Note: the PDK is modified. The flow below ran on IHP SG13G2 with a modified .lib file, in which the cells' delays, pin capacitances and power were randomly rescaled. The results are therefore not those of the original IHP SG13G2. The other PDK files (.lef, .gds, wire RC) are unchanged.

[src/rtl/sign_extension.sv]
// Immediate extender: sign/zero/branch-offset extension of i_entrada, optional load-upper (SIGN_EXTENSION_LUI_EN).
// Latency: 1 cycle from an enabled rising edge to o_salida/o_valid.
// Backpressure: none; i_enable=0 freezes the output register and o_valid.
module sign_extension #(
    parameter int IN_WIDTH  = 16,
    parameter int OUT_WIDTH = 32
) (
    input  logic                 i_clk,
    input  logic                 i_reset,
    input  logic                 i_enable,
    input  logic [1:0]           i_modo,
    input  logic [IN_WIDTH-1:0]  i_entrada,
    output logic [OUT_WIDTH-1:0] o_salida,
    output logic                 o_valid
);

    localparam int EXT_W = OUT_WIDTH - IN_WIDTH;

    localparam logic [1:0] MODO_SEXT   = 2'b00;
    localparam logic [1:0] MODO_ZEXT   = 2'b01;
    localparam logic [1:0] MODO_BRANCH = 2'b10;

    logic [OUT_WIDTH-1:0] sext_dat;
    logic [OUT_WIDTH-1:0] zext_dat;
    logic [OUT_WIDTH-1:0] branch_dat;
    logic [OUT_WIDTH-1:0] result_dat;

    assign sext_dat   = {{EXT_W{i_entrada[IN_WIDTH-1]}}, i_entrada};
    assign zext_dat   = {{EXT_W{1'b0}}, i_entrada};
    // Word-aligned branch offset: the top two sign bits fall off the end.
    assign branch_dat = {sext_dat[OUT_WIDTH-3:0], 2'b00};

`ifdef SIGN_EXTENSION_LUI_EN
    logic [OUT_WIDTH-1:0] lui_dat;
    assign lui_dat = {i_entrada, {EXT_W{1'b0}}};
`endif

    always_comb begin
        result_dat = sext_dat;
        case (i_modo)
            MODO_SEXT:   result_dat = sext_dat;
            MODO_ZEXT:   result_dat = zext_dat;
            MODO_BRANCH: result_dat = branch_dat;
`ifdef SIGN_EXTENSION_LUI_EN
            default:     result_dat = lui_dat;
`else
            default:     result_dat = sext_dat;
`endif
        endcase
    end

    always_ff @(posedge i_clk) begin
        if (i_reset) begin
            o_salida <= '0;
            o_valid  <= 1'b0;
        end else if (i_enable) begin
            o_salida <= result_dat;
            o_valid  <= 1'b1;
        end
    end

endmodule

[config.mk]
export PLATFORM = ihp-sg13g2
export DESIGN_NAME = sign_extension
export DESIGN_NICKNAME = d
export VERILOG_FILES = /design/src/rtl/sign_extension.sv
export SDC_FILE = /design/constraint.sdc
export NUM_CORES = 1
export LEC_CHECK = 0
export ABC_AREA = 1
export ABC_CLOCK_PERIOD_IN_PS = 900
export BUFFER_PORTS_ARGS = -buffer_cell sg13g2_buf_4
export CAP_MARGIN = 20
export CORE_AREA = 20 20 104 107
export DETAILED_ROUTE_END_ITERATION = 16
export DIE_AREA = 0 0 124 127
export GPL_ROUTABILITY_DRIVEN = 0
export LIB_FILES = /design/modified/sg13g2_stdcell_typ_1p20V_25C.lib
export PLACE_DENSITY = 0.64
export SLEW_MARGIN = 20
export SYNTH_ARGS = -nofsm -noshare
export SYNTH_HDL_FRONTEND = slang
export SYNTH_SLANG_ARGS = --single-unit
export TNS_END_PERCENT = 50
[constraint.sdc]
create_clock -name i_clk -period 0.9 [get_ports i_clk]
set_clock_uncertainty 0.05 [all_clocks]
set_input_delay 0.045 -clock i_clk [delete_from_list [all_inputs] [get_ports i_clk]]
set_output_delay 0.045 -clock i_clk [all_outputs]
set_load 0.03 [all_outputs]
[ihp-sg13g2_excerpts/config.mk]
# From ihp-sg13g2/config.mk (excerpt)
# A value set with ?= is a default, which the design's own settings replace.
export DONT_USE_CELLS += \
sg13g2_lgcp_1 \
sg13g2_sighold \
sg13g2_slgcp_1 \
sg13g2_dfrbp_2
export MIN_ROUTING_LAYER    ?= Metal2
export MAX_ROUTING_LAYER    ?= Metal5
[ihp-sg13g2_excerpts/tech.lef]
# From ihp-sg13g2/lef/sg13g2_tech.lef (excerpt)
LAYER Metal2
  TYPE ROUTING ;
  DIRECTION VERTICAL ;
  PITCH 0.48 ;
  WIDTH 0.20 ;
END Metal2
LAYER Metal3
  TYPE ROUTING ;
  DIRECTION HORIZONTAL ;
  PITCH 0.42 ;
  WIDTH 0.20 ;
END Metal3
LAYER Metal4
  TYPE ROUTING ;
  DIRECTION VERTICAL ;
  PITCH 0.48 ;
  WIDTH 0.20 ;
END Metal4
LAYER Metal5
  TYPE ROUTING ;
  DIRECTION HORIZONTAL ;
  PITCH 0.42 ;
  WIDTH 0.20 ;
END Metal5
# From ihp-sg13g2/lef/sg13g2_stdcell.lef (excerpt)
SITE CoreSite
  CLASS CORE ;
  SIZE 0.48 BY 3.78 ;
END CoreSite
[ihp-sg13g2_excerpts/setRC.tcl]
# From ihp-sg13g2/setRC.tcl (excerpt)
# kohm/um and pF/um, for estimates until the routed wires are extracted.
set_layer_rc -layer Metal2 -resistance 2.53519E-03 -capacitance 1.69121E-04
set_layer_rc -layer Metal3 -resistance 1.54329E-03 -capacitance 1.82832E-04
set_layer_rc -layer Metal4 -resistance 6.31424E-04 -capacitance 1.66454E-04
set_layer_rc -layer Metal5 -resistance 6.84051E-04 -capacitance 8.57431E-05
set_wire_rc -signal -resistance 2.07259E-03 -capacitance 1.73072E-04
set_wire_rc -clock -resistance 2.48603E-03 -capacitance 1.44812E-04
[ihp-sg13g2_excerpts/modified/cells.lib]
/* Modified .lib (not the original IHP SG13G2 values) */
/* An excerpt, not the whole library; the values are the modified ones that the flow read. It holds,
   for a selection of cell families, the type with the most total area after synthesis of the first
   run. It also covers part of the worst setup path after layout of the first run. Some of that
   path's arcs have their delay table, with only the index points near the path's slews and loads.
   The other tables are samples, cut to their first index points. Other cells, attributes and tables
   are omitted. */
/* /design/modified/sg13g2_stdcell_typ_1p20V_25C.lib (modified) */
library (sg13g2_stdcell_typ_1p20V_25C) {
  delay_model : table_lookup;
  capacitive_load_unit (1,pf);
  leakage_power_unit : "1pW";
  time_unit : "1ns";
  voltage_unit : "1V";
  nom_voltage : 1.2;
  power_lut_template (POWER_7x7ds1) {
    variable_1 : input_transition_time;
    variable_2 : total_output_net_capacitance;
  }
  lu_table_template (TIMING_DELAY_7x7ds1) {
    variable_1 : input_net_transition;
    variable_2 : total_output_net_capacitance;
  }
  power_lut_template (passive_POWER_7x1ds1) {
    variable_1 : input_transition_time;
  }
  cell (sg13g2_a21oi_1) {
    area : 9.072;
    cell_leakage_power : 131.649;
    pin (Y) {
      direction : "output";
      function : "!((A1*A2)+B1)";
      max_capacitance : 0.3;
      timing () {
        related_pin : "A1";
        timing_sense : negative_unate;
        timing_type : combinational;
        cell_rise (TIMING_DELAY_7x7ds1) {
          index_1 ("0.0186, 0.0966, 0.174");
          index_2 ("0.001, 0.0234");
          values ( \
            "0.0422192, 0.160833", \
            "0.065383, 0.190046", \
            "0.0780629, 0.214607" \
          );
        }
      }
    }
    pin (A1) {
      direction : "input";
      capacitance : 0.00322489;
    }
    pin (A2) {
      direction : "input";
      capacitance : 0.00326295;
    }
    pin (B1) {
      direction : "input";
      capacitance : 0.00307977;
    }
  }
  cell (sg13g2_buf_1) {
    area : 7.2576;
    cell_leakage_power : 92.6663;
    pin (X) {
      direction : "output";
      function : "A";
      max_capacitance : 0.3;
    }
    pin (A) {
      direction : "input";
      capacitance : 0.00233129;
    }
  }
  cell (sg13g2_buf_2) {
    area : 9.072;
    pin (X) {
      direction : "output";
      function : "A";
      max_capacitance : 0.6;
      timing () {
        related_pin : "A";
        timing_sense : positive_unate;
        timing_type : combinational;
        cell_rise (TIMING_DELAY_7x7ds1) {
          index_1 ("0.0186, 0.0966, 0.174");
          index_2 ("0.001, 0.0468, 0.078");
          values ( \
            "0.044294, 0.0996996, 0.134274", \
            "0.0738716, 0.130131, 0.164668", \
            "0.0930091, 0.150439, 0.185028" \
          );
        }
      }
    }
    pin (A) {
      direction : "input";
      capacitance : 0.00269784;
    }
  }
  cell (sg13g2_buf_4) {
    area : 14.5152;
    pin (X) {
      direction : "output";
      function : "A";
      max_capacitance : 1.2;
      timing () {
        related_pin : "A";
        timing_sense : positive_unate;
        timing_type : combinational;
        cell_rise (TIMING_DELAY_7x7ds1) {
          index_1 ("0.0186, 0.0966, 0.174");
          index_2 ("0.001, 0.0936");
          values ( \
            "0.0559815, 0.115713", \
            "0.088924, 0.14959", \
            "0.112235, 0.174854" \
          );
        }
      }
    }
    pin (A) {
      direction : "input";
      capacitance : 0.00381321;
    }
  }
  cell (sg13g2_dfrbpq_1) {
    area : 48.9888;
    cell_leakage_power : 530.937;
    pin (Q) {
      direction : "output";
      function : "IQ";
      max_capacitance : 0.3;
    }
    pin (CLK) {
      direction : "input";
      capacitance : 0.00221574;
      internal_power () {
        rise_power (passive_POWER_7x1ds1) {
          index_1 ("0.0186, 0.0966, 0.174");
          values ( \
            "0.0119305, 0.0115133, 0.0115419" \
          );
        }
      }
    }
    pin (D) {
      direction : "input";
      capacitance : 0.0011357;
    }
    pin (RESET_B) {
      direction : "input";
      capacitance : 0.00406933;
    }
    ff (IQ,IQN) {
      clear : "RESET_B'";
      clocked_on : "CLK";
      next_state : "D";
    }
  }
  cell (sg13g2_dfrbpq_2) {
    area : 50.8032;
    pin (Q) {
      direction : "output";
      function : "IQ";
      max_capacitance : 0.6;
      timing () {
        related_pin : "CLK";
        timing_sense : non_unate;
        timing_type : rising_edge;
        cell_rise (TIMING_DELAY_7x7ds1) {
          index_1 ("0.0186, 0.0966");
          index_2 ("0.001, 0.0468, 0.078");
          values ( \
            "0.231121, 0.330158, 0.39027", \
            "0.282939, 0.381963, 0.442029" \
          );
        }
      }
    }
    pin (CLK) {
      direction : "input";
      capacitance : 0.00222325;
    }
    pin (D) {
      direction : "input";
      capacitance : 0.00113862;
    }
    pin (RESET_B) {
      direction : "input";
      capacitance : 0.00410458;
    }
    ff (IQ,IQN) {
      clear : "RESET_B'";
      clocked_on : "CLK";
      next_state : "D";
    }
  }
  cell (sg13g2_inv_1) {
    area : 5.4432;
    cell_leakage_power : 35.9118;
    pin (Y) {
      direction : "output";
      function : "!(A)";
      max_capacitance : 0.3;
      timing () {
        related_pin : "A";
        timing_sense : negative_unate;
        timing_type : combinational;
        cell_rise (TIMING_DELAY_7x7ds1) {
          index_1 ("0.0186, 0.0966, 0.174");
          index_2 ("0.001, 0.0234, 0.039");
          values ( \
            "0.0224155, 0.0925376, 0.139669", \
            "0.0434184, 0.138843, 0.187853", \
            "0.0539106, 0.175523, 0.230248" \
          );
        }
      }
    }
    pin (A) {
      direction : "input";
      capacitance : 0.00301082;
    }
  }
  cell (sg13g2_nand2_1) {
    area : 7.2576;
    cell_leakage_power : 91.8075;
    pin (Y) {
      direction : "output";
      function : "!(A*B)";
      max_capacitance : 0.3;
      timing () {
        related_pin : "A";
        timing_sense : negative_unate;
        timing_type : combinational;
        cell_rise (TIMING_DELAY_7x7ds1) {
          index_1 ("0.0186, 0.0966");
          index_2 ("0.001, 0.0234, 0.039");
          values ( \
            "0.0190831, 0.0729627, 0.109281", \
            "0.0367127, 0.108791, 0.146404" \
          );
        }
      }
      internal_power () {
        related_pin : "B";
        rise_power (POWER_7x7ds1) {
          index_1 ("0.0186, 0.0966, 0.174");
          index_2 ("0.001, 0.0234, 0.039");
          values ( \
            "0.00203324, 0.00218702, 0.0021613", \
            "0.00187423, 0.00204513, 0.00205055", \
            "0.00199549, 0.00198085, 0.00201953" \
          );
        }
      }
    }
    pin (A) {
      direction : "input";
      capacitance : 0.00308795;
    }
    pin (B) {
      direction : "input";
      capacitance : 0.00318659;
    }
  }
  cell (sg13g2_o21ai_1) {
    area : 9.072;
    cell_leakage_power : 67.1192;
    pin (Y) {
      direction : "output";
      function : "!((A1+A2)*B1)";
      max_capacitance : 0.3;
      timing () {
        related_pin : "A1";
        timing_sense : negative_unate;
        timing_type : combinational;
        cell_rise (TIMING_DELAY_7x7ds1) {
          index_1 ("0.0186, 0.0966, 0.174");
          index_2 ("0.001, 0.0234, 0.039");
          values ( \
            "0.051468, 0.172193, 0.254858", \
            "0.0734182, 0.197145, 0.280027", \
            "0.0876907, 0.218499, 0.301685" \
          );
        }
      }
      internal_power () {
        related_pin : "B1";
        rise_power (POWER_7x7ds1) {
          index_1 ("0.0186, 0.0966, 0.174");
          index_2 ("0.001, 0.0234, 0.039");
          values ( \
            "0.00262373, 0.00341938, 0.00340757", \
            "0.00238613, 0.00305371, 0.00311408", \
            "0.00261584, 0.0028296, 0.00304085" \
          );
        }
      }
    }
    pin (A1) {
      direction : "input";
      capacitance : 0.00279839;
    }
    pin (A2) {
      direction : "input";
      capacitance : 0.0027727;
    }
    pin (B1) {
      direction : "input";
      capacitance : 0.00266399;
    }
  }
  cell (sg13g2_tiehi) {
    area : 7.2576;
    cell_leakage_power : 36.001;
    pin (L_HI) {
      direction : "output";
      function : "1";
    }
  }
}
(results with the modified .lib)
Cells and area after synthesis of the first run, for the excerpt's cell types
Cells by type
  dfrbpq_1: number 19, total area 930.8 µm²
  o21ai_1: number 20, total area 181.4 µm²
  nand2_1: number 21, total area 152.4 µm²
  buf_1: number 15, total area 108.9 µm²
  inv_1: number 16, total area 87.1 µm²
  a21oi_1: number 4, total area 36.3 µm²
  buf_2: number 4, total area 36.3 µm²
  buf_4: number 1, total area 14.5 µm²
  tiehi: number 1, total area 7.3 µm²
  types not in the excerpt (8): number 45, total area 502.6 µm²
  total: number 146, total area 2057.5 µm²

Slew, load and delay along the final worst setup path of the first run
Loads are pin plus wire capacitance. Wire resistance can move a delay away from a plain table lookup.
Launch
  path kind: register to output
  launch clock arrival: 0.1437 ns
Arc by arc
  dfrbpq_2: arc CLK -> Q, edges rise -> rise, input wire delay 0.0000 ns, slew at the input 0.0284 ns, load 0.0320 pF, cell delay 0.3044 ns
  buf_2: arc A -> X, edges rise -> rise, input wire delay 0.0001 ns, slew at the input 0.1042 ns, load 0.0363 pF, cell delay 0.1189 ns
  buf_2: arc A -> X, edges rise -> rise, input wire delay 0.0005 ns, slew at the input 0.0664 ns, load 0.0139 pF, cell delay 0.0782 ns
  buf_4: arc A -> X, edges rise -> rise, input wire delay 0.0000 ns, slew at the input 0.0318 ns, load 0.0354 pF, cell delay 0.0835 ns
At the end point
  data arrival time: 0.7299 ns
  required time: 0.8050 ns
  path slack: 0.0751 ns

(results with the modified .lib)
==> results.yml, run 1 <==
layout:
  regArea_sq_um: 933
  drive_above_1_share_pct: 40.5
  final_cells: 215
  fillers: 440
  multi_input_area_sq_um: 820
  area_delta_synth_final_pct: 44.4
  diodes: 0
  final_net_count: 237
synthesis:
  synth-warning-count: 1
  yosysSeqAreaShare_pct: 45.2
  synth.cell_area_sq_um: 2060
  synth_seq_cells: 19
  syn_inst: 146
  avgSynthCellArea_sq_um: 14.1
  synth_cell_types: 17
worst_setup_path:
  critPathRequiredTime_ps: 810
  r2r_cells: 3
  crit_chain: "buf_2 > buf_2 > buf_4"
  startpoint_type: "flip-flop"
  worst-setup-path-type: "reg2out"
  r2r-start: "o_salida[9]$_SDFFE_PP0P_"
  timing.rr.end: "o_salida[9]$_SDFFE_PP0P_"
  rrSetupSlack_ps: 270
  crit_buf_inv: 3
  slowest_stage: "dfrbpq_2"
  cp_max_fo: 8
  cpLargestDelayFamily: "flip-flops"
  end_kind: "output port"
  crit_top_cell: "buf_2"
  critPathArrivalTime_ps: 730
  slowest_delay_ps: 300
cts:
  cts_tree: "built"
  clock_latency_ps: 140
  clk_path_buf_depth: 2
  numCtsBuffers: 5
  clk_pin_slew_ps: 30
  cts_root_buffer: "buf_4"
  hold_buffers: 0
  cts_max_level: 2
  clock-sinks: 19
  postCtsSetupBuffers: 0
sta:
  setup_viol: 0
  tns_ps: 0
  hold_viol: 0
  worstMarginPinSlew_ps: 130
  fin_crit_ps: 825
  slew_headroom_pct: 94.8
  finalCritPeriodShare_pct: 91.7
  drv_slew: 0
  rsz0062_at_grt: "false"
  max_freq_mhz: 1210
  drv_fanout: 0
floorplanning:
  start_util_pct: 29.6
  die_h_microns: 127
  die_width_microns: 124
  ios: 54
  placementRows: 22
  die_area_sq_um: 15700
  taps: 0
  coreArea_sq_um: 6950
place:
  portBuffers: 53
  dp_cells: 209
  dp_hpwl_mm: 3.91
power_and_ir_drop:
  irDropWorstVdd_mv: 6.68
  pwr-share-seq_pct: 56.0
  p_leak_nw: 179
  p_comb_share_pct: 22.0
  pwr-share-clk_pct: 22.0
  swShare_pct: 18.3
  p_per_area_nw_per_um2: 798
  power_mw: 2.37
  power.internal_mw: 1.94
  p_sw_mw: 0.435
worst_hold_path:
  holdCritPathClass: "in2reg"
  worstHoldPathCells: 3
  hold_path_end: "o_salida[30]$_SDFFE_PP0P_"
  hp-start: "i_entrada[15]"
drt:
  wire_per_inst_microns: 21.4
  vias: 1004
  drc: 0
  drt_iter0_drc: 43
  wl_mm: 4.60
  first_pass_iters: 3
  vias_per_cell: 4.67
  ant_nets: 0
grt:
  grt_first_pass_wirelength_mm: 7.09
  antenna_found_initial: 0
  grt_use_total_pct: 4.19
  grt_max_degree: 9
  grt_pass1_vias: 1079
  grt_overflow: 0
job:
  drv_cap: 0
outcome:
  status: "complete, no violations"
worst register-to-register path, delay by kind of cell, from the launching register on:
| kind | cells | stage delay, ps |
|---|---|---|
| AND/OR/NAND/NOR | 1 | 80 |
| flip-flops | 1 | 260 |
| AO/OA/AOI/OAI | 1 | 50 |
| buffers and inverters | 1 | 30 |
power groups by stage:
stage / clock network [mW] / logic (mW) / registers (mW)
2_1_floorplan: 0 / 0.211 / 1.39
3_3_place_gp: 0 / 0.524 / 1.34
3_5_place_dp: 0 / 0.526 / 1.34
4_1_cts: 0.533 / 0.528 / 1.33
5_1_grt: 0.566 / 0.556 / 1.33
6_report: 0.521 / 0.522 / 1.33
metal layers:
| layer | vias to the layer above | wire (microns) | GRT usage [%] |
|---|---|---|---|
| Metal1 | 578 | - | - |
| Metal2 | 420 | 2400 | 10.1 |
| Metal3 | 6 | 2190 | 7.07 |
| Metal4 | 0 | 10 | 0 |
| Metal5 | - | 0 | 0 |
Yosys cell counts:
library cell,number,area [sq um]
buf_4,1,14.5
inv_2,1,7.26
nand2_1,21,152
nand2b_2,10,145
nand3_1,14,127
buf_2,4,36.3
buf_1,15,109
o21ai_1,20,181
nand2_2,11,120
inv_1,16,87.1
nand2b_1,5,45.4
a21oi_1,4,36.3
buf_8,1,23.6
nand3b_1,1,12.7
dfrbpq_1,19,931
inv_4,2,21.8
tiehi,1,7.26
layout make-up:
class | instances | share of cell area, %
Clock buffer | 6 | 2.69
Multi-Input combinational cell | 86 | 27.6
Tie cell | 19 | 4.64
Timing Repair Buffer | 66 | 29.8
Sequential cell | 19 | 31.4
Inverter | 19 | 3.91
placed cells by master, fill, tap and decap left out, drive strengths merged:
| cell | instances |
|---|---|
| buf | 72 |
| nand2 | 32 |
| o21ai | 20 |
| tiehi | 19 |
| dfrbpq | 19 |
| inv | 19 |
| nand2b | 15 |
| nand3 | 14 |
| a21oi | 4 |
| nand3b | 1 |
worst max-delay path by stage:
stage	end	cells past startpoint	start	slack (ps)
final	o_salida[23]	3	o_salida[30]$_SDFFE_PP0P_	80
after global placement	o_salida[12]$_SDFFE_PP0P_	8	i_modo[0]	190
after CTS	o_salida[19]	3	o_salida[30]$_SDFFE_PP0P_	0.6
after floorplan	o_salida[30]$_SDFFE_PP0P_	2	o_salida[30]$_SDFFE_PP0P_	90
after global routing	o_salida[23]	3	o_salida[30]$_SDFFE_PP0P_	20
after detailed placement	o_salida[19]	3	o_salida[30]$_SDFFE_PP0P_	170
logic make-up after synthesis:
logic type | Yosys count | synth area share, %
compound gates | 24 | 10.6
buf+inv | 40 | 14.6
other cells | 1 | 0.353
flops | 19 | 45.2
simple gates | 62 | 29.3
registers in the layout, summed over array words and instances (netlist names):
name      cells
o_salida     18
o_valid       1
timing repair:
item | 4_1_cts | 5_1_grt
hold endpoints to repair | 0 | 0
resized for setup | 0 | 1
endpoints found under the setup margin | 0 | 3
through the flow:
stage | setup WS, ps | hold WS [ps] | utilization, % | cell area (sq um)
finish | 75.1 | 11.3 | 42.8 | 2970
global route | 20.8 | 2.78 | 42.8 | 2970
CTS | 0.604 | 10.4 | 42.8 | 2970
detailed placement | 172 | 166 | 41.6 | 2890
global placement | 189 | 162 | 41.6 | 2890
floorplan | 90.4 | 103 | - | 2190
(Power assumes the default switching activity.)
==> run 2: changes to the inputs <==
--- a/config.mk
+++ b/config.mk
@@ -10,6 +10,7 @@
 export BUFFER_PORTS_ARGS = -buffer_cell sg13g2_buf_4
 export CAP_MARGIN = 20
 export CORE_AREA = 20 20 104 107
+export CTS_BUF_LIST = sg13g2_buf_8
 export DETAILED_ROUTE_END_ITERATION = 16
 export DIE_AREA = 0 0 124 127
 export GPL_ROUTABILITY_DRIVEN = 0
(results with the modified .lib)
==> run 2 against run 1 <==
  * Cell area up 1.5%
  * Count of clock-buffer cells in the layout down 1
  * Die area unchanged
  * Combinational power about the same
  * Global-route usage about the same
  * Power up 14%
  * Cell count unchanged
  * Sequential share of layout area down 0.45 points
  * Fmax up 5.6%
  * Largest power group unchanged
==> results.yml, run 2 (synthesis gave the netlist of run 1 again) <==
worst_setup_path:
  critPathArrivalTime_ps: 690
  slowest_delay_ps: 300
  cp_max_fo: 8
  r2r_cells: 3
  crit_chain: "buf_2 > buf_2 > buf_4"
  worst-setup-path-type: "reg2out"
  crit_top_cell: "buf_2"
  r2r-start: "o_salida[7]$_SDFFE_PP0P_"
  startpoint_type: "flip-flop"
  rrSetupSlack_ps: 270
  crit_buf_inv: 3
  end_kind: "output port"
  critPathRequiredTime_ps: 810
  timing.rr.end: "o_salida[7]$_SDFFE_PP0P_"
  crit_start: "o_salida[30]$_SDFFE_PP0P_"
  slowest_stage: "dfrbpq_2"
  cpLargestDelayFamily: "flip-flops"
floorplanning:
  coreArea_sq_um: 6950
  die_h_microns: 127
  start_util_pct: 29.6
  placementRows: 22
  ios: 54
  die_width_microns: 124
  die_area_sq_um: 15700
  taps: 0
layout:
  largest_registers: "o_salida: 18 flops, o_valid: 1 flops"
  diodes: 0
  area_delta_synth_final_pct: 46.6
  regMostFlops: "o_salida"
  fillers: 437
  post-route-util_pct: 43.4
  largest_register_ffs: 18
  layout_commonest_cell: "buf_4"
  mostFrequentLayoutCells: "53 x buf_4, 21 x nand2_1, 20 x o21ai_1"
  drive_above_1_share_pct: 40.5
  final_net_count: 237
sta:
  hold_viol: 0
  drv_slew: 0
  max_freq_mhz: 1280
  setup_ws_ps: 119
  fin_crit_ps: 781
  setup_viol: 0
  finalCritPeriodShare_pct: 86.8
  slew_headroom_pct: 94.9
  rsz0062_at_grt: "false"
  tns_ps: 0
  worstMarginPinSlew_ps: 127
  whs_ps: 50.5
  drv_fanout: 0
place:
  portBuffers: 53
  dp_hpwl_mm: 3.91
  place_ws_ps: 172
worst_hold_path:
  holdCritPathClass: "in2reg"
  hp-start: "i_entrada[15]"
  hold_path_end: "o_salida[30]$_SDFFE_PP0P_"
  worstHoldPathCells: 3
grt:
  grt_max_degree: 9
  grt_overflow: 0
  grt_pass1_vias: 1082
  grt_first_pass_wirelength_mm: 7.10
  antenna_found_initial: 0
  grt_use_total_pct: 4.18
cts:
  cts_max_level: 2
  cts_tree: "built"
  numCtsBuffers: 5
  clock-sinks: 19
  clk_pin_slew_ps: 20
  clk_path_buf_depth: 2
  cts_root_buffer: "buf_8"
  clock_latency_ps: 110
  hold_buffers: 0
power_and_ir_drop:
  p_per_area_nw_per_um2: 898
  p_leak_nw: 178
  irDropWorstVdd_mv: 9.44
  power_mw: 2.71
drt:
  drt_iter0_drc: 29
  ant_nets: 0
  vias: 995
  dr_wl_metal4_microns: 0
  drc: 0
  wl_mm: 4.65
  wire_per_inst_microns: 21.6
  routed-wl-metal3_mm: 2.18
  vias_per_cell: 4.63
  wl_metal2_mm: 2.47
  first_pass_iters: 4
job:
  drv_cap: 0
outcome:
  status: "complete, no violations"
-- run 2: cell types whose count changed in the layout (fill, tap and decap cells not counted), sizes merged --
cell / before / now
buf: 72 / 71
inv: 19 / 20
-- run 2: through the flow --
stage	cells	cell area [sq um]
after floorplan	164	2190
after global placement	209	2890
after detailed placement	209	2890
after CTS	215	3010
after global routing	215	3020
final	215	3020
-- run 2: layout make-up --
cell class	count	area [sq um]	area share, %
Inverter	19	116	3.85
Tie cell	19	138	4.57
Multi-Input combinational cell	86	820	27.2
Clock inverter	1	5.44	0.181
Timing Repair Buffer	66	885	29.4
Clock buffer	5	118	3.91
Sequential cell	19	933	30.9
-- run 2: metal layers --
layer / vias to the layer above / GRT usage [%] / part of all wire (%)
Metal3: 0 / 7.00 / 47
Metal2: 418 / 10.1 / 53
Metal1: 577 / - / -
Metal5: - / 0 / 0
Metal4: 0 / 0 / 0
-- run 2: worst reg2reg max path, stage by stage (launching register included) --
cell,delay [ps]
dfrbpq_1,270
o21ai_1,50
nand2b_2,80
inv_1,30
-- run 2: timing repair --
item                                   4_1_cts  5_1_grt
setup buffers                                0        0
setup endpoints to repair                    0        3
resized for setup                            0        1
endpoints found under the hold margin        0        0
-- run 2: worst max-delay path by stage --
stage                                      to  slack [ps]  depth (start not counted)
global placement    o_salida[12]$_SDFFE_PP0P_         190                          8
detailed placement               o_salida[19]         170                          3
finish                           o_salida[23]         120                          3
global route                     o_salida[23]          70                          3
CTS                              o_salida[19]          40                          3
floorplan           o_salida[30]$_SDFFE_PP0P_          90                          2
-- run 2: power by group --
part | switching [mW] | internal (mW)
clock | 0.213 | 0.641
combinational | 0.230 | 0.293
sequential | 0.0226 | 1.31
total | 0.465 | 2.24
==> run 3: changes to the inputs <==
--- a/config.mk
+++ b/config.mk
@@ -6,7 +6,7 @@
 export NUM_CORES = 1
 export LEC_CHECK = 0
 export ABC_AREA = 1
-export ABC_CLOCK_PERIOD_IN_PS = 900
+export ABC_CLOCK_PERIOD_IN_PS = 800
 export BUFFER_PORTS_ARGS = -buffer_cell sg13g2_buf_4
 export CAP_MARGIN = 20
 export CORE_AREA = 20 20 104 107
==> constraint.sdc (replaced) <==
create_clock -name i_clk -period 0.8 [get_ports i_clk]
set_clock_uncertainty 0.05 [all_clocks]
set_input_delay 0.04 -clock i_clk [delete_from_list [all_inputs] [get_ports i_clk]]
set_output_delay 0.04 -clock i_clk [all_outputs]
set_load 0.03 [all_outputs]
(results with the modified .lib)
==> run 3 against run 2 <==
  * Global-route usage grew 0.065 points
  * Hold slack lost 3.5 ps
  * Sequential share of layout area shrank 0.15 points
  * Power grew 13%
  * Critical path type unchanged
  * Largest cell class unchanged
  * Largest power group unchanged
  * Highest routed layer is now Metal4
==> results.yml, run 3 (synthesis gave the netlist of run 1 again) <==
outcome:
  status: "complete, no violations"
power_and_ir_drop:
  power_mw: 3.06
  irDropWorstVdd_mv: 7.16
  p_per_area_nw_per_um2: 1010
  p_leak_nw: 177
cts:
  clock_latency_ps: 110
  numCtsBuffers: 5
  cts_root_buffer: "buf_8"
  cts_resized: 0
  clk_pin_slew_ps: 20
  clk_path_buf_depth: 2
  postCtsSetupBuffers: 0
  cts_tree: "built"
  cts_max_level: 2
  hold_buffers: 0
  clock-sinks: 19
floorplanning:
  die_h_microns: 127
  start_util_pct: 29.6
  ios: 54
  die_width_microns: 124
  placementRows: 22
  taps: 0
  die_area_sq_um: 15700
  coreArea_sq_um: 6950
worst_setup_path:
  r2r_cells: 3
  critPathArrivalTime_ps: 610
  startpoint_type: "flip-flop"
  critPathRequiredTime_ps: 710
  end_kind: "output port"
  cp_max_fo: 8
  worst-setup-path-type: "reg2out"
place:
  place_area_sq_um: 2900
  portBuffers: 53
  dp_hpwl_mm: 3.96
drt:
  ant_nets: 0
  wl_mm: 4.61
  wire_per_inst_microns: 21.2
  drt_iter0_drc: 69
  vias: 984
  drc: 0
  vias_per_cell: 4.51
  first_pass_iters: 4
sta:
  setup_viol: 0
  drv_slew: 0
  fin_crit_ps: 698
  drv_fanout: 0
  finalCritPeriodShare_pct: 87.3
  tns_ps: 0
  hold_viol: 0
  rsz0062_at_grt: "false"
  slew_headroom_pct: 95.1
  worstMarginPinSlew_ps: 123
  max_freq_mhz: 1430
worst_hold_path:
  holdCritPathClass: "in2reg"
  worstHoldPathCells: 3
grt:
  grt_max_degree: 9
  grt.busiest_layer: "Metal2"
  grtUsagemetal2_pct: 10.6
  grt_first_pass_wirelength_mm: 7.03
  grt_use_total_pct: 4.25
  metal3_usage_pct: 6.91
  use_metal4_pct: 0
  grt_overflow: 0
  antenna_found_initial: 0
  grt_pass1_vias: 1052
layout:
  stdcell_area_sq_um: 3030
  largest_registers: "o_salida: 18 flops, o_valid: 1 flops"
  regMostFlops: "o_salida"
  diodes: 0
  layout_commonest_cell: "buf_4"
  final_net_count: 238
  area_delta_synth_final_pct: 47.3
  largest_register_ffs: 18
  drive_above_1_share_pct: 39.0
  mostFrequentLayoutCells: "53 x buf_4, 21 x nand2_1, 20 x o21ai_1"
  post-route-util_pct: 43.6
job:
  drv_cap: 0
run 3: changes by cell type in the layout (fill, tap and decap cells not counted):
| cell | change |
|---|---|
| inv_1 | +2 |
| buf_2 | -2 |
| buf_1 | +3 |
run 3: path summary, 6_finish.rpt:
kind	startpoint	end	slack, ps
setup / recovery	o_salida[30]$_SDFFE_PP0P_	o_salida[23]	100
hold / removal	i_entrada[0]	o_salida[0]$_SDFFE_PP0P_	50
setup reg to reg	o_salida[9]$_SDFFE_PP0P_	o_salida[9]$_SDFFE_PP0P_	150
hold reg to reg	o_valid$_SDFFE_PP0P_	o_valid$_SDFFE_PP0P_	330
run 3: layout make-up:
type | instances | area [sq um]
repair buffers | 67 | 889
fillers | 446 | 3920
tie cells | 19 | 138
multi-input cells | 86 | 820
flip-flops and latches | 19 | 933
clock buffers | 5 | 118
inverters | 19 | 116
clock inverters | 3 | 16.3
run 3: routing by layer:
layer,vias up,wire (microns)
Metal1,579,-
Metal2,403,2400
Metal3,2,2210
Metal4,0,3
Metal5,-,0
run 3: worst max-delay path, cell delays in order, from the launching register on:
cell	delay, ps
dfrbpq_2	250
buf_1	130
buf_4	120
run 3: stage by stage:
step,cells,setup WS (ps),hold WS [ps]
6_report,218,102,47.1
5_1_grt,218,58.7,46.5
3_5_place_dp,210,81.1,160
2_1_floorplan,164,92.1,98.1
4_1_cts,218,86.9,41.3
3_3_place_gp,210,103,159
run 3: report_power, final:
group	switching, mW	internal [mW]
Clock	0.252	0.730
Sequential	0.0229	1.47
Combinational	0.258	0.328
Total	0.533	2.53
